The PDK used here is IHP SG13G2 with a modified .lib file: the timing, capacitance and power values were changed, while the .lef, .gds and wire RC files are unchanged. All results below are for the modified .lib, and differ from what the original PDK gives.

<file path="config.mk">
export PLATFORM = ihp-sg13g2
export DESIGN_NAME = dmem_arbiter_flat
export DESIGN_NICKNAME = d
export VERILOG_FILES = /design/src/rtl/dmem_arb_pkg.sv /design/src/rtl/dmem_arbiter_if.sv /design/src/rtl/dmem_arb_pick.sv /design/src/rtl/dmem_arbiter.sv /design/src/flat_wrapper.sv
export SDC_FILE = /design/constraint.sdc
export NUM_CORES = 1
export LEC_CHECK = 0
export ABC_AREA = 1
export BUFFER_PORTS_ARGS = -buffer_cell sg13g2_buf_1
export CORE_MARGIN = 20
export CORE_UTILIZATION = 54
export DETAILED_ROUTE_END_ITERATION = 16
export LIB_FILES = /design/modified/sg13g2_stdcell_typ_1p20V_25C.lib
export PLACE_DENSITY = 0.87
export SYNTH_ARGS = -nofsm -noshare
export SYNTH_HDL_FRONTEND = slang
export SYNTH_SLANG_ARGS = --single-unit
</file>
<file path="constraint.sdc">
create_clock -name clk -period 1.7 [get_ports clk]
set_input_delay 0.17 -clock clk [delete_from_list [all_inputs] [get_ports clk]]
set_output_delay 0.17 -clock clk [all_outputs]
set_load 0.03 [all_outputs]
</file>
<file path="src/rtl/dmem_arb_pkg.sv">
// dmem_arb_pkg: shared definitions for the data-memory arbiter.
//   state_e        arbiter sequencer states (IDLE, ISSUE, RESP, DONE)
//   req_id_e       requester identifiers (REQ_CPU=0, REQ_DMA=1)
//   MMIO_OUT_ADDR  output-register address decoded inside the memory;
//                  benches use it, the arbiter passes it through untouched.
package dmem_arb_pkg;

  typedef enum logic [1:0] {
    IDLE  = 2'd0,
    ISSUE = 2'd1,
    RESP  = 2'd2,
    DONE  = 2'd3
  } state_e;

  typedef enum logic {
    REQ_CPU = 1'b0,
    REQ_DMA = 1'b1
  } req_id_e;

  localparam logic [31:0] MMIO_OUT_ADDR = 32'hFFFF0000;

endpackage

</file>
<file path="src/rtl/dmem_arbiter_if.sv">
// dmem_arbiter_if: bundle of the two requester ports, the memory port and
// the grant indicator around dmem_arbiter.
//   cpu_req/we/addr/wd -> arbiter, cpu_rd/ack <- arbiter (CPU data port)
//   dma_req/we/addr/wd -> arbiter, dma_rd/ack <- arbiter (DMA/loader port)
//   mem_we/addr/wd     <- arbiter, mem_rd -> arbiter (single-port memory)
//   gnt_dma            <- arbiter, owner of current/last transaction
// Modports: slave = arbiter side, master = requesters + memory side.
interface dmem_arbiter_if #(
  parameter int AW = 32,
  parameter int DW = 32
) ();

  logic          cpu_req;
  logic          cpu_we;
  logic [AW-1:0] cpu_addr;
  logic [DW-1:0] cpu_wd;
  logic [DW-1:0] cpu_rd;
  logic          cpu_ack;

  logic          dma_req;
  logic          dma_we;
  logic [AW-1:0] dma_addr;
  logic [DW-1:0] dma_wd;
  logic [DW-1:0] dma_rd;
  logic          dma_ack;

  logic          mem_we;
  logic [AW-1:0] mem_addr;
  logic [DW-1:0] mem_wd;
  logic [DW-1:0] mem_rd;

  logic          gnt_dma;

  modport slave (
    input  cpu_req, cpu_we, cpu_addr, cpu_wd,
    output cpu_rd, cpu_ack,
    input  dma_req, dma_we, dma_addr, dma_wd,
    output dma_rd, dma_ack,
    output mem_we, mem_addr, mem_wd,
    input  mem_rd,
    output gnt_dma
  );

  modport master (
    output cpu_req, cpu_we, cpu_addr, cpu_wd,
    input  cpu_rd, cpu_ack,
    output dma_req, dma_we, dma_addr, dma_wd,
    input  dma_rd, dma_ack,
    input  mem_we, mem_addr, mem_wd,
    output mem_rd,
    input  gnt_dma
  );

endinterface

</file>
<file path="src/rtl/dmem_arb_pick.sv">
// dmem_arb_pick: combinational two-way request picker.
//   cpu_req, dma_req  pending requests
//   prio              requester preferred when both are pending
//   valid             at least one request pending
//   winner            selected requester (meaningful when valid=1)
module dmem_arb_pick
  import dmem_arb_pkg::*;
(
  input  logic    cpu_req,
  input  logic    dma_req,
  input  req_id_e prio,
  output logic    valid,
  output req_id_e winner
);

  always_comb begin
    valid  = cpu_req | dma_req;
    winner = REQ_CPU;
    if (prio == REQ_DMA) begin
      winner = dma_req ? REQ_DMA : REQ_CPU;
    end else begin
      winner = (cpu_req || !dma_req) ? REQ_CPU : REQ_DMA;
    end
  end

endmodule

</file>
<file path="src/rtl/dmem_arbiter.sv">
// dmem_arbiter: shares a single-port synchronous data memory (1-cycle
// registered read) between the CPU data port and a DMA/loader port.
// Each transaction: IDLE (sample + latch) -> ISSUE (drive memory one cycle)
// -> RESP (capture mem_rd) -> DONE (1-cycle ack to the winner).
// Ports:
//   clk    rising-edge clock
//   reset  synchronous active-high reset
//   bus    dmem_arbiter_if.slave (requester ports, memory port, gnt_dma)
// Build option: define DMEM_ARB_ROUND_ROBIN_EN for an alternating priority
// pointer; otherwise the CPU always wins a tie.
module dmem_arbiter
  import dmem_arb_pkg::*;
#(
  parameter int AW = 32,
  parameter int DW = 32
) (
  input  logic            clk,
  input  logic            reset,
  dmem_arbiter_if.slave   bus
);

  state_e        state_q, state_d;
  req_id_e       gnt_q;
  req_id_e       prio;
  logic          pick_valid;
  req_id_e       pick_winner;

  logic          lat_we;
  logic [AW-1:0] lat_addr;
  logic [DW-1:0] lat_wd;

  logic [DW-1:0] cpu_rd_q, dma_rd_q;
  logic          cpu_ack_q, dma_ack_q;

  dmem_arb_pick u_pick (
    .cpu_req (bus.cpu_req),
    .dma_req (bus.dma_req),
    .prio    (prio),
    .valid   (pick_valid),
    .winner  (pick_winner)
  );

`ifdef DMEM_ARB_ROUND_ROBIN_EN
  req_id_e prio_q;

  // Point at whichever requester did not win, so back-to-back ties alternate.
  always_ff @(posedge clk) begin
    if (reset) begin
      prio_q <= REQ_CPU;
    end else if (state_q == IDLE && pick_valid) begin
      prio_q <= (pick_winner == REQ_CPU) ? REQ_DMA : REQ_CPU;
    end
  end

  assign prio = prio_q;
`else
  assign prio = REQ_CPU;
`endif

  always_comb begin
    state_d = state_q;
    case (state_q)
      IDLE:    if (pick_valid) state_d = ISSUE;
      ISSUE:   state_d = RESP;
      RESP:    state_d = DONE;
      DONE:    state_d = IDLE;
      default: state_d = IDLE;
    endcase
  end

  always_ff @(posedge clk) begin
    if (reset) begin
      state_q   <= IDLE;
      gnt_q     <= REQ_CPU;
      lat_we    <= 1'b0;
      lat_addr  <= '0;
      lat_wd    <= '0;
      cpu_rd_q  <= '0;
      dma_rd_q  <= '0;
      cpu_ack_q <= 1'b0;
      dma_ack_q <= 1'b0;
    end else begin
      state_q <= state_d;

      if (state_q == IDLE && pick_valid) begin
        gnt_q    <= pick_winner;
        lat_we   <= (pick_winner == REQ_DMA) ? bus.dma_we   : bus.cpu_we;
        lat_addr <= (pick_winner == REQ_DMA) ? bus.dma_addr : bus.cpu_addr;
        lat_wd   <= (pick_winner == REQ_DMA) ? bus.dma_wd   : bus.cpu_wd;
      end

      // Only the winner's rd/ack are touched; the other port keeps its value.
      if (state_q == RESP) begin
        if (gnt_q == REQ_DMA) begin
          dma_rd_q  <= bus.mem_rd;
          dma_ack_q <= 1'b1;
        end else begin
          cpu_rd_q  <= bus.mem_rd;
          cpu_ack_q <= 1'b1;
        end
      end

      if (state_q == DONE) begin
        cpu_ack_q <= 1'b0;
        dma_ack_q <= 1'b0;
      end
    end
  end

  // Address/data come straight from the latch, so they hold their last value
  // outside ISSUE; the write strobe is gated by reset so an aborted ISSUE
  // never reaches the memory.
  assign bus.mem_addr = lat_addr;
  assign bus.mem_wd   = lat_wd;
  assign bus.mem_we   = (state_q == ISSUE) & lat_we & ~reset;

  assign bus.cpu_rd   = cpu_rd_q;
  assign bus.cpu_ack  = cpu_ack_q;
  assign bus.dma_rd   = dma_rd_q;
  assign bus.dma_ack  = dma_ack_q;
  assign bus.gnt_dma  = (gnt_q == REQ_DMA);

endmodule
</file>
<file path="src/flat_wrapper.sv">
// flat-port wrapper written by rule: the top's interface ports become plain ports
module dmem_arbiter_flat import dmem_arb_pkg::*;
#(
  parameter int AW = 32,
  parameter int DW = 32
)
  (clk, reset, bus_cpu_req, bus_cpu_we, bus_cpu_addr, bus_cpu_wd, bus_cpu_rd, bus_cpu_ack, bus_dma_req, bus_dma_we, bus_dma_addr, bus_dma_wd, bus_dma_rd, bus_dma_ack, bus_mem_we, bus_mem_addr, bus_mem_wd, bus_mem_rd, bus_gnt_dma);
  dmem_arbiter_if #(.AW(AW), .DW(DW)) bus_i ();
  input  logic clk;
  input  logic reset;
  input wire logic [$bits(bus_i.cpu_req)-1:0] bus_cpu_req;
  input wire logic [$bits(bus_i.cpu_we)-1:0] bus_cpu_we;
  input wire logic [$bits(bus_i.cpu_addr)-1:0] bus_cpu_addr;
  input wire logic [$bits(bus_i.cpu_wd)-1:0] bus_cpu_wd;
  output wire logic [$bits(bus_i.cpu_rd)-1:0] bus_cpu_rd;
  output wire logic [$bits(bus_i.cpu_ack)-1:0] bus_cpu_ack;
  input wire logic [$bits(bus_i.dma_req)-1:0] bus_dma_req;
  input wire logic [$bits(bus_i.dma_we)-1:0] bus_dma_we;
  input wire logic [$bits(bus_i.dma_addr)-1:0] bus_dma_addr;
  input wire logic [$bits(bus_i.dma_wd)-1:0] bus_dma_wd;
  output wire logic [$bits(bus_i.dma_rd)-1:0] bus_dma_rd;
  output wire logic [$bits(bus_i.dma_ack)-1:0] bus_dma_ack;
  output wire logic [$bits(bus_i.mem_we)-1:0] bus_mem_we;
  output wire logic [$bits(bus_i.mem_addr)-1:0] bus_mem_addr;
  output wire logic [$bits(bus_i.mem_wd)-1:0] bus_mem_wd;
  input wire logic [$bits(bus_i.mem_rd)-1:0] bus_mem_rd;
  output wire logic [$bits(bus_i.gnt_dma)-1:0] bus_gnt_dma;
  assign bus_i.cpu_req = bus_cpu_req;
  assign bus_i.cpu_we = bus_cpu_we;
  assign bus_i.cpu_addr = bus_cpu_addr;
  assign bus_i.cpu_wd = bus_cpu_wd;
  assign bus_cpu_rd = bus_i.cpu_rd;
  assign bus_cpu_ack = bus_i.cpu_ack;
  assign bus_i.dma_req = bus_dma_req;
  assign bus_i.dma_we = bus_dma_we;
  assign bus_i.dma_addr = bus_dma_addr;
  assign bus_i.dma_wd = bus_dma_wd;
  assign bus_dma_rd = bus_i.dma_rd;
  assign bus_dma_ack = bus_i.dma_ack;
  assign bus_mem_we = bus_i.mem_we;
  assign bus_mem_addr = bus_i.mem_addr;
  assign bus_mem_wd = bus_i.mem_wd;
  assign bus_i.mem_rd = bus_mem_rd;
  assign bus_gnt_dma = bus_i.gnt_dma;
  dmem_arbiter #(.AW(AW), .DW(DW)) u_core (.clk(clk), .reset(reset), .bus(bus_i));
endmodule
</file>
<file path="ihp-sg13g2_excerpts/config.mk">
# Excerpt of ihp-sg13g2/config.mk
# The design's config.mk overrides what is set with ?=.
export DONT_USE_CELLS += \
sg13g2_lgcp_1 \
sg13g2_sighold \
sg13g2_slgcp_1 \
sg13g2_dfrbp_2
export CORE_MARGIN ?= 17.5
export PLACE_DENSITY ?= 0.65
export MIN_ROUTING_LAYER    ?= Metal2
export MAX_ROUTING_LAYER    ?= Metal5
</file>
<file path="ihp-sg13g2_excerpts/tech.lef">
# Excerpt of ihp-sg13g2/lef/sg13g2_tech.lef
LAYER Metal1
  TYPE ROUTING ;
  DIRECTION HORIZONTAL ;
  PITCH 0.42 ;
  WIDTH 0.16 ;
END Metal1
LAYER Metal2
  TYPE ROUTING ;
  DIRECTION VERTICAL ;
  PITCH 0.48 ;
  WIDTH 0.20 ;
END Metal2
LAYER Metal3
  TYPE ROUTING ;
  DIRECTION HORIZONTAL ;
  PITCH 0.42 ;
  WIDTH 0.20 ;
END Metal3
LAYER Metal4
  TYPE ROUTING ;
  DIRECTION VERTICAL ;
  PITCH 0.48 ;
  WIDTH 0.20 ;
END Metal4
LAYER Metal5
  TYPE ROUTING ;
  DIRECTION HORIZONTAL ;
  PITCH 0.42 ;
  WIDTH 0.20 ;
END Metal5
# Excerpt of ihp-sg13g2/lef/sg13g2_stdcell.lef
SITE CoreSite
  CLASS CORE ;
  SIZE 0.48 BY 3.78 ;
END CoreSite
</file>
<file path="ihp-sg13g2_excerpts/setRC.tcl">
# Excerpt of ihp-sg13g2/setRC.tcl
# Resistance in kohm and capacitance in pF, per um of wire. Final timing uses extracted values instead.
set_layer_rc -layer Metal2 -resistance 2.53519E-03 -capacitance 1.69121E-04
set_layer_rc -layer Metal3 -resistance 1.54329E-03 -capacitance 1.82832E-04
set_layer_rc -layer Metal4 -resistance 6.31424E-04 -capacitance 1.66454E-04
set_layer_rc -layer Metal5 -resistance 6.84051E-04 -capacitance 8.57431E-05
set_wire_rc -signal -resistance 2.07259E-03 -capacitance 1.73072E-04
set_wire_rc -clock -resistance 2.48603E-03 -capacitance 1.44812E-04
</file>
<file path="ihp-sg13g2_excerpts/modified/cells.lib">
/* modified .lib (not the original values) */
/* An excerpt, not the whole library; the values are the modified ones that the flow read. Cells:
   for some kinds of gate, the type with the most instances after synthesis (run 1). Some cells of
   the worst setup path after synthesis (run 1) are included. Some of that path's arcs have their
   delay table, with only the index points near the path's slews and loads. The other tables are
   samples, cut to their first index points. Everything else is left out. */
/* /design/modified/sg13g2_stdcell_typ_1p20V_25C.lib (modified) */
library (sg13g2_stdcell_typ_1p20V_25C) {
  delay_model : table_lookup;
  capacitive_load_unit (1,pf);
  leakage_power_unit : "1pW";
  time_unit : "1ns";
  voltage_unit : "1V";
  nom_voltage : 1.2;
  power_lut_template (POWER_7x7ds1) {
    variable_1 : input_transition_time;
    variable_2 : total_output_net_capacitance;
  }
  lu_table_template (TIMING_DELAY_7x7ds1) {
    variable_1 : input_net_transition;
    variable_2 : total_output_net_capacitance;
  }
  power_lut_template (passive_POWER_7x1ds1) {
    variable_1 : input_transition_time;
  }
  cell (sg13g2_a21oi_1) {
    area : 9.072;
    cell_leakage_power : 122.49;
    pin (Y) {
      direction : "output";
      function : "!((A1*A2)+B1)";
      timing () {
        related_pin : "A1";
        timing_sense : negative_unate;
        timing_type : combinational;
        cell_rise (TIMING_DELAY_7x7ds1) {
          index_1 ("0.0186, 0.0966");
          index_2 ("0.001, 0.0234, 0.039");
          values ( \
            "0.0581686, 0.221592, 0.333233", \
            "0.0900833, 0.261841, 0.374008" \
          );
        }
      }
    }
    pin (A1) {
      direction : "input";
      capacitance : 0.0030742;
    }
    pin (A2) {
      direction : "input";
      capacitance : 0.00311048;
    }
    pin (B1) {
      direction : "input";
      capacitance : 0.00293586;
    }
  }
  cell (sg13g2_buf_2) {
    area : 9.072;
    cell_leakage_power : 112.558;
    pin (X) {
      direction : "output";
      function : "A";
    }
    pin (A) {
      direction : "input";
      capacitance : 0.00220018;
    }
  }
  cell (sg13g2_buf_4) {
    area : 14.5152;
    pin (X) {
      direction : "output";
      function : "A";
      timing () {
        related_pin : "A";
        timing_sense : positive_unate;
        timing_type : combinational;
        cell_fall (TIMING_DELAY_7x7ds1) {
          index_1 ("0.0186, 0.0966, 0.174");
          index_2 ("0.001, 0.0936, 0.156");
          values ( \
            "0.0537024, 0.108916, 0.139371", \
            "0.0858668, 0.141947, 0.172537", \
            "0.107091, 0.164966, 0.195529" \
          );
        }
      }
    }
    pin (A) {
      direction : "input";
      capacitance : 0.00310981;
    }
  }
  cell (sg13g2_dfrbpq_1) {
    area : 48.9888;
    cell_leakage_power : 597.304;
    pin (Q) {
      direction : "output";
      function : "IQ";
      timing () {
        related_pin : "CLK";
        timing_sense : non_unate;
        timing_type : rising_edge;
        cell_rise (TIMING_DELAY_7x7ds1) {
          index_1 ("0.0186, 0.0966");
          index_2 ("0.001, 0.0234, 0.039");
          values ( \
            "0.151623, 0.214909, 0.256926", \
            "0.188067, 0.251911, 0.29404" \
          );
        }
      }
    }
    pin (CLK) {
      direction : "input";
      capacitance : 0.00304665;
      internal_power () {
        rise_power (passive_POWER_7x1ds1) {
          index_1 ("0.0186, 0.0966, 0.174");
          values ( \
            "0.0145818, 0.0140719, 0.0141067" \
          );
        }
      }
    }
    pin (D) {
      direction : "input";
      capacitance : 0.00156158;
    }
    pin (RESET_B) {
      direction : "input";
      capacitance : 0.00559533;
    }
    ff (IQ,IQN) {
      clear : "RESET_B'";
      clocked_on : "CLK";
      next_state : "D";
    }
  }
  cell (sg13g2_inv_1) {
    area : 5.4432;
    cell_leakage_power : 78.124;
    pin (Y) {
      direction : "output";
      function : "!(A)";
    }
    pin (A) {
      direction : "input";
      capacitance : 0.00338359;
    }
  }
  cell (sg13g2_inv_2) {
    area : 7.2576;
    pin (Y) {
      direction : "output";
      function : "!(A)";
      timing () {
        related_pin : "A";
        timing_sense : negative_unate;
        timing_type : combinational;
        cell_fall (TIMING_DELAY_7x7ds1) {
          index_1 ("0.0186, 0.0966");
          index_2 ("0.001, 0.0468");
          values ( \
            "0.0235318, 0.097467", \
            "0.0465366, 0.159459" \
          );
        }
      }
    }
    pin (A) {
      direction : "input";
      capacitance : 0.00669636;
    }
  }
  cell (sg13g2_nand2_1) {
    area : 7.2576;
    cell_leakage_power : 55.247;
    pin (Y) {
      direction : "output";
      function : "!(A*B)";
      timing () {
        related_pin : "A";
        timing_sense : negative_unate;
        timing_type : combinational;
        cell_rise (TIMING_DELAY_7x7ds1) {
          index_1 ("0.0186, 0.0966, 0.174");
          index_2 ("0.001, 0.0234, 0.039");
          values ( \
            "0.0343042, 0.131159, 0.196445", \
            "0.0659955, 0.195565, 0.263179", \
            "0.0818107, 0.246595, 0.322285" \
          );
        }
      }
    }
    pin (A) {
      direction : "input";
      capacitance : 0.00346312;
    }
    pin (B) {
      direction : "input";
      capacitance : 0.00357374;
    }
  }
  cell (sg13g2_nor2_1) {
    area : 7.2576;
    cell_leakage_power : 80.4358;
    pin (Y) {
      direction : "output";
      function : "!(A+B)";
      timing () {
        related_pin : "A";
        timing_sense : negative_unate;
        timing_type : combinational;
        cell_fall (TIMING_DELAY_7x7ds1) {
          index_1 ("0.0186, 0.0966");
          index_2 ("0.001, 0.0234");
          values ( \
            "0.0256499, 0.0781927", \
            "0.0524654, 0.125712" \
          );
        }
      }
      timing () {
        related_pin : "B";
        timing_sense : negative_unate;
        timing_type : combinational;
        cell_rise (TIMING_DELAY_7x7ds1) {
          index_1 ("0.0186, 0.0966");
          index_2 ("0.001, 0.0234");
          values ( \
            "0.0361526, 0.171242", \
            "0.0594847, 0.207252" \
          );
        }
      }
      internal_power () {
        related_pin : "B";
        rise_power (POWER_7x7ds1) {
          index_1 ("0.0186, 0.0966");
          index_2 ("0.001, 0.0234");
          values ( \
            "0.00193233, 0.00229375", \
            "0.00186016, 0.00207464" \
          );
        }
      }
    }
    pin (A) {
      direction : "input";
      capacitance : 0.00252376;
    }
    pin (B) {
      direction : "input";
      capacitance : 0.00242282;
    }
  }
  cell (sg13g2_o21ai_1) {
    area : 9.072;
    cell_leakage_power : 79.7832;
    pin (Y) {
      direction : "output";
      function : "!((A1+A2)*B1)";
      timing () {
        related_pin : "A1";
        timing_sense : negative_unate;
        timing_type : combinational;
        cell_rise (TIMING_DELAY_7x7ds1) {
          index_1 ("0.0186, 0.0966");
          index_2 ("0.001, 0.0234, 0.039");
          values ( \
            "0.0594889, 0.199028, 0.294576", \
            "0.08486, 0.227868, 0.323668" \
          );
        }
      }
      internal_power () {
        related_pin : "B1";
        rise_power (POWER_7x7ds1) {
          index_1 ("0.0186, 0.0966");
          index_2 ("0.001, 0.0234, 0.039");
          values ( \
            "0.00153626, 0.00200214, 0.00199522", \
            "0.00139714, 0.00178803, 0.00182338" \
          );
        }
      }
    }
    pin (A1) {
      direction : "input";
      capacitance : 0.00306811;
    }
    pin (A2) {
      direction : "input";
      capacitance : 0.00303995;
    }
    pin (B1) {
      direction : "input";
      capacitance : 0.00292076;
    }
  }
  cell (sg13g2_tiehi) {
    area : 7.2576;
    cell_leakage_power : 65.6147;
    pin (L_HI) {
      direction : "output";
      function : "1";
    }
  }
}
</file>
Results with the modified .lib:
### Use of the excerpt's cells after synthesis (run 1)

Instances and area:

| cell type | number | total area (sq um) |
|---|---|---|
| nor2_1 | 198 | 1437.0 |
| dfrbpq_1 | 134 | 6564.5 |
| o21ai_1 | 130 | 1179.4 |
| inv_1 | 70 | 381.0 |
| buf_2 | 30 | 272.2 |
| buf_4 | 10 | 145.2 |
| inv_2 | 3 | 21.8 |
| a21oi_1 | 2 | 18.1 |
| nand2_1 | 1 | 7.3 |
| tiehi | 1 | 7.3 |
| types not in the excerpt (8) | 232 | 2512.9 |
| total | 811 | 12546.6 |

### Slew, load and delay along the worst setup path after synthesis (run 1)

Ideal clock, no wire load.

| start of the path | value |
|---|---|
| path type | register to register |
| clock arrival at the launching flip-flop | 0.0000 ns |

Arcs:

| cell type | pins | edges | input transition (ns) | load (pF) | cell delay (ns) |
|---|---|---|---|---|---|
| dfrbpq_1 | CLK to Q | rise to rise | 0.0000 | 0.0359 | 0.2398 |
| inv_1 | A to Y | rise to fall | 0.1486 | 0.0049 | 0.0859 |
| nor3_1 | C to Y | fall to rise | 0.0605 | 0.0022 | 0.0812 |
| buf_2 | A to X | rise to rise | 0.0761 | 0.0200 | 0.0972 |
| inv_2 | A to Y | rise to fall | 0.0460 | 0.0160 | 0.0604 |
| buf_4 | A to X | fall to fall | 0.0472 | 0.0244 | 0.0795 |
| nor2_1 | B to Y | fall to rise | 0.0294 | 0.0025 | 0.0486 |
| nor2_1 | A to Y | rise to fall | 0.0424 | 0.0016 | 0.0354 |

| at the end point | value |
|---|---|
| arrival time | 0.7279 ns |
| data required time | 1.5852 ns |
| slack | 0.8574 ns |

Results with the modified .lib:
==> impl_metrics.ini, run 1 <==
[run_status]
run_status = finished, violations left
failed_checks = fanout limit

[setup_path]
worst_ep_arrival_time_ns = 1.48
critical_path_buf_inv_count = 4
crit_type = reg -> reg
critPathTopFamily = buffers and inverters
worst_path_most_repeated_cell = buf_1
cp.required_ns = 1.88
startpoint_type = flip-flop
endpoint_kind = flip-flop
worstPathCellList = inv_1 -> nor3_1 -> buf_1 -> buf_1 -> buf_1 -> o21ai_1 -> nor2_1
timing.critical_path.slowest_cell_delay_ns = 0.23
crit_fanout = 7
cpMaxStageDelayCell = nor3_1

[detailed_routing]
drt_wl_total_um = 32900
vias = 6849
post_drt_wl_per_cell_um = 24.8
route.detailed.vias_per_inst = 5.16
detail_route.iter0.violations = 404
wl_metal2_um = 18200
drc_errors = 0
antenna_left = 0
wl_metal3_um = 13600
dr.pass1.iters = 4
metal4_wirelength_um = 1060

[clock_tree]
clock_tree.htree_level_count = 5
path_clk_slew_ns = 0.02
cts.sinks = 134
root_buffer = buf_8
clock_latency_ns = 0.30
cts.repair_timing.setup_buffer_count = 0
tritoncts.num_buffers = 49
cts_tree = built
cts-hold-fix-buffers = 0
max-clock-path-buffers = 3
cts_resized = 0

[global_routing]
antenna_violations_before_repair = 0
grt_use_total = 0.118
pin_count_of_the_biggest_net_entering_global_routing = 17
grt_pass1_vias = 6997
grt_first_pass_wirelength_um = 49000
gr-total-overflow = 0

[sta]
clock-skew-final_ns = 0.0144
slew_headroom = 0.858
fin_crit_sh = 0.767
rsz0062_at_grt = no
finalHoldViolations = 0
max_clock_freq_mhz = 767
fanout_violations = 1
timing_worst_slew_pin_value_ns = 0.356
final_max_slew_viol_count = 0
finalSetupViolations = 0
setup_total_negative_slack_ns = 0
finalWorstPathRequiredPeriod_ns = 1.30
worst_hold_slack_ns = 0.0536
postLayoutSetupSlackWorst_ns = 0.397

[yosys]
synthesis.instances = 811
synth.lib_cells_used.distinct = 18
yosys_warnings = 1
netlist.area_leader.share = 0.523
postSynthRegisterBits = 134
largest_area_contributor_in_the_synthesized_netlist = dfrbpq_1
ys_seq_area_frac = 0.523
syn_area_per_cell_um2 = 15.5
yosys_most_used_dff = dfrbpq_1
netlist_top_cells_count = nor2_1 (198), dfrbpq_1 (134), o21ai_1 (130)
netlist_top_cells_area = dfrbpq_1 (52%), nor2_1 (11%), o21ai_1 (9.4%)
synth.cell_area_um2 = 12500
synth_most_common_cell = nor2_1

[layout]
nNetsFinal = 1489
area.growth.synth_to_final_pct = 37.7
proportion_of_layout_cells_with_a_drive_suffix_above_1 = 0.0874
finish.cell_count_without_fillers = 1327
antennaDiodeCount = 0

[floorplan]
io_pins = 298
die_area_um2 = 37000
core-area_um2 = 22400
floorplan.initialDensity = 0.559
fp.dieH_um = 192
core.rowCount = 39
tap-cell-count = 0
fp.dieW_um = 192

[power]
vdd.ir_drop.worst_v = 0.00647
power_per_cell_area_nw_per_um2 = 683
p_leak_nw = 432

[place]
dpl.cell_count = 1272
sum_of_net_half_perimeters_after_detailed_placement_um = 26400
port_buffers = 297
routabilityCongestion = 0.614
placement.setup.worst_slack_ns = 0.410

[hold_path]
holdCritPathClass = in -> reg

[flow_run]
max-cap-violations = 0
[metrics by stage]
stage | power [mW] | util | cell area [um2]
floorplan | 6.92 | - | 13500
global placement | 7.27 | 0.700 | 15700
detailed placement | 7.30 | 0.700 | 15700
CTS | 11.8 | 0.770 | 17300
global route | 12.1 | 0.770 | 17300
finish | 11.8 | 0.770 | 17300
[flip-flops by register name (all words and copies together), names as in the netlist]
signal and count:
u_core.bus.cpu_rd 32, u_core.bus.dma_rd 32, u_core.bus.mem_addr 32, u_core.bus.mem_wd 32, u_core.state_q 2, u_core.bus.cpu_ack 1
u_core.bus.dma_ack 1, u_core.bus.gnt_dma 1, u_core.lat_we 1
[path summary, 6_finish.rpt]
path	from	endpoint	slack [ns]	cells past startpoint
hold reg to reg	u_core.bus.mem_wd[18]$_SDFFE_PP0P_	u_core.bus.mem_wd[18]$_SDFFE_PP0P_	0.30	2
hold / removal	bus_mem_rd[19]	u_core.bus.dma_rd[19]$_SDFFE_PP0P_	0.05	3
setup reg to reg	u_core.state_q[1]$_SDFFE_PP0P_	u_core.bus.dma_rd[13]$_SDFFE_PP0P_	0.40	7
setup / recovery	u_core.state_q[1]$_SDFFE_PP0P_	u_core.bus.dma_rd[13]$_SDFFE_PP0P_	0.40	7
[kinds of logic (layout without fill, tap and decap cells)]
logic type,after synthesis,count (layout),synth area share
AND/OR/NAND/NOR,403,403,0.292
buffers and inverters,140,523,0.0878
flip-flops,134,134,0.523
AO/OA/AOI/OAI,133,133,0.0965
other,1,134,0.000578
[worst reg2reg max path: stages (launching register included)]
cell,delay (ns)
dfrbpq_1,0.22
inv_1,0.08
nor3_1,0.23
buf_1,0.16
buf_1,0.15
buf_1,0.18
o21ai_1,0.10
nor2_1,0.07
[layer usage]
metal / share of wire / GRT usage / vias to the layer above
Metal1: - / - / 3618
Metal2: 0.55 / 0.309 / 3084
Metal3: 0.41 / 0.171 / 145
Metal4: 0.032 / 0.00693 / 2
Metal5: 0.000030 / 0 / -
[placed cells by master, fill, tap and decap left out]
master    instances
buf_8            33
inv_2             3
dfrbpq_1        134
nor3_2           50
inv_1            70
buf_4             6
nor2_1          198
buf_1           390
nor2_2            3
tiehi           134
nor2b_1          66
o21ai_1         130
inv_4             1
nand2_1           1
nor3_1           85
buf_2             4
a21o_1            1
a21oi_1           2
buf_16           16
[final cells by class]
cell class	instances	area [um2]
tie cells	134	973
fillers	986	5150
inverters	74	414
repair buffers	394	2870
clock buffers	55	1590
flip-flops and latches	134	6560
multi-input cells	536	4870
[power breakdown]
group / switching [mW] / internal (mW)
Combinational: 0.732 / 0.379
Sequential: 0.0877 / 6.08
Clock: 1.13 / 3.40
Total: 1.95 / 9.86
Note: power is estimated with default switching activity, not from simulation.
==> run 2: changes to the inputs <==
Settings changed: ABC_AREA 1 to 0, CORE_UTILIZATION 54 to 50, PLACE_DENSITY 0.87 to 0.82.
Clock period 1.7 ns to 1.4 ns, I/O delays scaled along.
Results with the modified .lib:
==> impl_metrics.ini, run 2 <==
[sta]
final_max_slew_viol_count = 0
finalSetupViolations = 0
clock-skew-final_ns = 0.00501
fanout_violations = 1
fin_crit_sh = 0.908
finalHoldViolations = 0
setup_total_negative_slack_ns = 0
slew_headroom = 0.878
timing_worst_slew_pin_value_ns = 0.306
worst_hold_slack_ns = 0.0593
rsz0062_at_grt = no
finalWorstPathRequiredPeriod_ns = 1.27
max_clock_freq_mhz = 787

[setup_path]
r2r-start = u_core.state_q[1]$_SDFFE_PP0P_
worst-r2r-setup-slack_ns = 0.13
crit_type = reg -> reg
cpMaxStageDelayCell = dfrbpq_1
worstPathCellList = nor2_1 -> o21ai_1 -> buf_1 -> buf_1 -> a21oi_1 -> a221oi_1
cell_count_of_the_worst_reg_to_reg_path = 6
worst_ep_arrival_time_ns = 1.40
timing.critical_path.slowest_cell_delay_ns = 0.24
r2r-end = u_core.bus.mem_addr[15]$_SDFFE_PP0P_
endpoint_kind = flip-flop
startpoint_type = flip-flop
worst_path_most_repeated_cell = buf_1
crit_fanout = 8
cp.required_ns = 1.53

[floorplan]
core.rowCount = 40
core-area_um2 = 23500
io_pins = 298
fp.dieH_um = 196
floorplan.initialDensity = 0.516
fp.dieW_um = 196
tap-cell-count = 0
die_area_um2 = 38300

[yosys]
synth.lib_cells_used.distinct = 23
syn_area_per_cell_um2 = 18.1
ys_seq_area_frac = 0.541
synthesis.instances = 669
netlist.area_leader.share = 0.541
netlist_top_cells_count = dfrbpq_1 (134), nand2_1 (133), a21oi_1 (72)
largest_area_contributor_in_the_synthesized_netlist = dfrbpq_1
synth_most_common_cell = dfrbpq_1
postSynthRegisterBits = 134
synth.cell_area_um2 = 12100
yosys_warnings = 1
yosys_most_used_dff = dfrbpq_1
netlist_top_cells_area = dfrbpq_1 (54%), nand2_1 (8.0%), a221oi_1 (7.8%)

[clock_tree]
cts.sinks = 134
clock_tree.htree_level_count = 5
cts.repair_timing.setup_buffer_count = 0
path_clk_slew_ns = 0.02
tritoncts.num_buffers = 49
root_buffer = buf_8
cts-hold-fix-buffers = 0
cts_tree = built
max-clock-path-buffers = 3
cts_resized = 0
clock_latency_ns = 0.29

[place]
sum_of_net_half_perimeters_after_detailed_placement_um = 25600
dpl.cell_count = 1137
port_buffers = 297
routabilityCongestion = 0.624

[run_status]
run_status = finished, violations left
failed_checks = fanout limit

[detailed_routing]
drt_wl_total_um = 31500
wl_metal3_um = 13600
wl_metal2_um = 16700
dr.pass1.iters = 4
drc_errors = 0
metal4_wirelength_um = 1260
post_drt_wl_per_cell_um = 26.4
antenna_left = 0
route.detailed.vias_per_inst = 5.34
vias = 6363
detail_route.iter0.violations = 514

[power]
power_mw = 14.2
power_per_cell_area_nw_per_um2 = 851
p_leak_nw = 552
vdd.ir_drop.worst_v = 0.0111

[layout]
finish.cell_count_without_fillers = 1192
antennaDiodeCount = 0
layout.cells.most_common_list = buf_1 (387), dfrbpq_1 (134), tiehi (134)
mostFrequentLayoutCell = buf_1
area.growth.synth_to_final_pct = 37.2
proportion_of_layout_cells_with_a_drive_suffix_above_1 = 0.157
nNetsFinal = 1354

[global_routing]
gr-total-overflow = 0
grt_first_pass_wirelength_um = 47300
grt_use_total = 0.109
antenna_violations_before_repair = 0
pin_count_of_the_biggest_net_entering_global_routing = 17
grt_pass1_vias = 6651

[flow_run]
max-cap-violations = 0

[hold_path]
holdCritStartpoint = bus_cpu_addr[17]
holdCritPathClass = in -> reg
hold_end = u_core.bus.mem_addr[17]$_SDFFE_PP0P_
min_path_cells = 3
==> run 2: changes by cell type after synthesis, moves of 62 or more <==
cell,change
a21oi_1,+70
a221oi_1,+65
nand2_1,+132
nand2_2,+62
nor2_1,-196
nor2b_1,-62
nor3_1,-82
o21ai_1,-129
==> run 2: final cells by class <==
| cell class | count | area [um2] |
|---|---|---|
| clock buffer | 55 | 1590 |
| timing repair buffer | 393 | 2860 |
| sequential | 134 | 6560 |
| inverter | 66 | 359 |
| multi-input combinational | 410 | 4290 |
| tie | 134 | 973 |
| fill | 1105 | 6870 |
==> run 2: where the power goes <==
group	switching [mW]	total (mW)	internal [mW]
sequential	0.0957	7.41	7.32
combinational	0.847	1.26	0.408
clock	1.37	5.49	4.12
==> run 2: worst max path at each step <==
stage / start / end / slack [ns] / depth (start not counted)
2_1_floorplan: reset / bus_mem_we / 0.36 / 4
3_3_place_gp: bus_dma_req / u_core.bus.mem_addr[11]$_SDFFE_PP0P_ / 0.12 / 6
3_5_place_dp: bus_dma_req / u_core.bus.mem_addr[15]$_SDFFE_PP0P_ / 0.10 / 6
4_1_cts: u_core.state_q[1]$_SDFFE_PP0P_ / u_core.bus.mem_wd[1]$_SDFFE_PP0P_ / 0.11 / 6
5_1_grt: u_core.state_q[1]$_SDFFE_PP0P_ / u_core.bus.mem_addr[15]$_SDFFE_PP0P_ / 0.007 / 6
6_report: u_core.state_q[1]$_SDFFE_PP0P_ / u_core.bus.mem_addr[15]$_SDFFE_PP0P_ / 0.13 / 6
==> run 2: critical path: cells and delay by family (launching register included) <==
kind                   cells  cell delay [ns]
AO/OA/AOI/OAI              3             0.44
buffers and inverters      2             0.34
flip-flops                 1             0.24
AND/OR/NAND/NOR            1             0.10
==> run 2: cell families after synthesis <==
kind of cell,after synthesis,share of synthesized area
mux,1,0.00150
other cells,1,0.000598
compound gates,198,0.204
buf+inv,124,0.105
simple gates,211,0.148
flops,134,0.541
==> run 2: stage by stage <==
stage          instance area (um2)  worst slack (ns)   util
2_1_floorplan                13100             0.361      -
4_1_cts                      16600             0.110  0.708
5_1_grt                      16600           0.00732  0.708
6_report                     16600             0.129  0.708
3_3_place_gp                 15100             0.120  0.640
3_5_place_dp                 15100             0.101  0.640
==> run 2: per-layer routing <==
metal,global-route usage,share of wire
Metal2,0.278,0.53
Metal3,0.165,0.43
Metal4,0.00495,0.040
Metal5,0,0
==> run 3: changes to the inputs <==
--- a/config.mk
+++ b/config.mk
@@ -9,3 +9,2 @@
 export BUFFER_PORTS_ARGS = -buffer_cell sg13g2_buf_1
-export CORE_MARGIN = 20
 export CORE_UTILIZATION = 50
@@ -14,2 +13,3 @@
 export PLACE_DENSITY = 0.82
+export SKIP_CTS_REPAIR_TIMING = 1
 export SYNTH_ARGS = -nofsm -noshare
--- a/constraint.sdc
+++ b/constraint.sdc
@@ -3,2 +3,2 @@
 set_output_delay 0.14 -clock clk [all_outputs]
-set_load 0.03 [all_outputs]
+set_load 0.01 [all_outputs]
Results with the modified .lib:
==> impl_metrics.ini, run 3 (synthesis gave the netlist of run 2 again) <==
[sta]
postLayoutSetupSlackWorst_ns = 0.121
timing_worst_slew_pin_value_ns = 0.269
slew_headroom = 0.893
max_clock_freq_mhz = 782
clock-skew-final_ns = 0.00801
fanout_violations = 1
finalSetupViolations = 0
finalWorstPathRequiredPeriod_ns = 1.28
finalHoldViolations = 0
worst_hold_slack_ns = 0.0546
final_max_slew_viol_count = 0
fin_crit_sh = 0.914
rsz0062_at_grt = no
setup_total_negative_slack_ns = 0

[clock_tree]
path_clk_slew_ns = 0.02
clock_latency_ns = 0.29
max-clock-path-buffers = 3
root_buffer = buf_8
cts.sinks = 134
tritoncts.num_buffers = 49
clock_tree.htree_level_count = 5
cts_tree = built

[layout]
nNetsFinal = 1358
antennaDiodeCount = 0
multi_input_area_um2 = 4290
proportion_of_layout_cells_with_a_drive_suffix_above_1 = 0.163
area.growth.synth_to_final_pct = 37.5
ff_latch_area_um2 = 6560
mostFrequentLayoutCell = buf_1
layout.cells.most_common_list = buf_1 (383), dfrbpq_1 (134), tiehi (134)
num-fill-cells = 1101

[floorplan]
io_pins = 298
fp.dieW_um = 191
core.rowCount = 40
core-area_um2 = 23400
die_area_um2 = 36400
fp.dieH_um = 191
tap-cell-count = 0
floorplan.initialDensity = 0.518

[detailed_routing]
drt_wl_total_um = 30100
drc_errors = 0
dr.pass1.iters = 5
post_drt_wl_per_cell_um = 25.2
vias = 6194
detail_route.iter0.violations = 362
route.detailed.vias_per_inst = 5.18
antenna_left = 0

[setup_path]
worst_ep_arrival_time_ns = 1.43
endpoint_kind = flip-flop
cp.required_ns = 1.55
cell_count_of_the_worst_reg_to_reg_path = 5
startpoint_type = flip-flop
crit_fanout = 8
crit_type = reg -> reg

[hold_path]
min_path_cells = 3
holdCritPathClass = in -> reg

[place]
sum_of_net_half_perimeters_after_detailed_placement_um = 24600
port_buffers = 297
placement.setup.worst_slack_ns = 0.166
routabilityCongestion = 0.614

[global_routing]
pin_count_of_the_biggest_net_entering_global_routing = 17
antenna_violations_before_repair = 0
gr-total-overflow = 0
grt_pass1_vias = 6458
grt_first_pass_wirelength_um = 44800
grt_use_total = 0.110

[power]
p_leak_nw = 542
power_per_cell_area_nw_per_um2 = 834
vdd.ir_drop.worst_v = 0.0149

[run_status]
run_status = finished, violations left
failed_checks = fanout limit

[flow_run]
max-cap-violations = 0
run 3: cell count changes in the layout (fill, tap and decap cells not counted), sizes merged:
cell / previous run / this run
buf: 448 / 452
run 3: final cells by class:
cell class | count | area share
Clock buffer | 55 | 0.0954
Tie cell | 134 | 0.0583
Multi-Input combinational cell | 410 | 0.257
Inverter | 66 | 0.0215
Timing Repair Buffer | 397 | 0.174
Sequential cell | 134 | 0.393
run 3: layer usage:
metal / vias to the layer above / global-route usage / routed length (um) / part of all wire
Metal1: 3294 / - / - / -
Metal2: 2758 / 0.279 / 16100 / 0.53
Metal3: 140 / 0.169 / 13000 / 0.43
Metal4: 2 / 0.00417 / 1060 / 0.035
Metal5: - / 0 / 7 / 0.00023
run 3: stage by stage:
| stage | area (um2) | instances | power, mW | util |
|---|---|---|---|---|
| detailed placement | 15100 | 1141 | 8.50 | 0.644 |
| global route | 16700 | 1196 | 14.3 | 0.712 |
| floorplan | 13100 | 802 | 8.15 | - |
| CTS | 16700 | 1196 | 14.0 | 0.712 |
| global placement | 15100 | 1141 | 8.47 | 0.644 |
| finish | 16700 | 1196 | 13.9 | 0.712 |
run 3: worst paths after layout:
check	start	endpoint	slack, ns
max	u_core.state_q[0]$_SDFFE_PP0P_	u_core.bus.cpu_rd[26]$_SDFFE_PP0P_	0.12
min	bus_cpu_wd[31]	u_core.bus.mem_wd[31]$_SDFFE_PP0P_	0.05
max reg2reg	u_core.state_q[0]$_SDFFE_PP0P_	u_core.bus.cpu_rd[26]$_SDFFE_PP0P_	0.12
min reg2reg	u_core.bus.cpu_ack$_SDFFE_PP0P_	u_core.bus.cpu_ack$_SDFFE_PP0P_	0.29
run 3: critical path: stages (launching register included):
cell	delay, ns
dfrbpq_1	0.22
nand2b_2	0.23
nor2_2	0.24
buf_2	0.21
nand2_2	0.14
a21oi_2	0.11
run 3: power by group:
group	total, mW	switching [mW]	internal, mW
logic	1.05	0.642	0.412
registers	7.42	0.0996	7.32
clock network	5.45	1.33	4.12
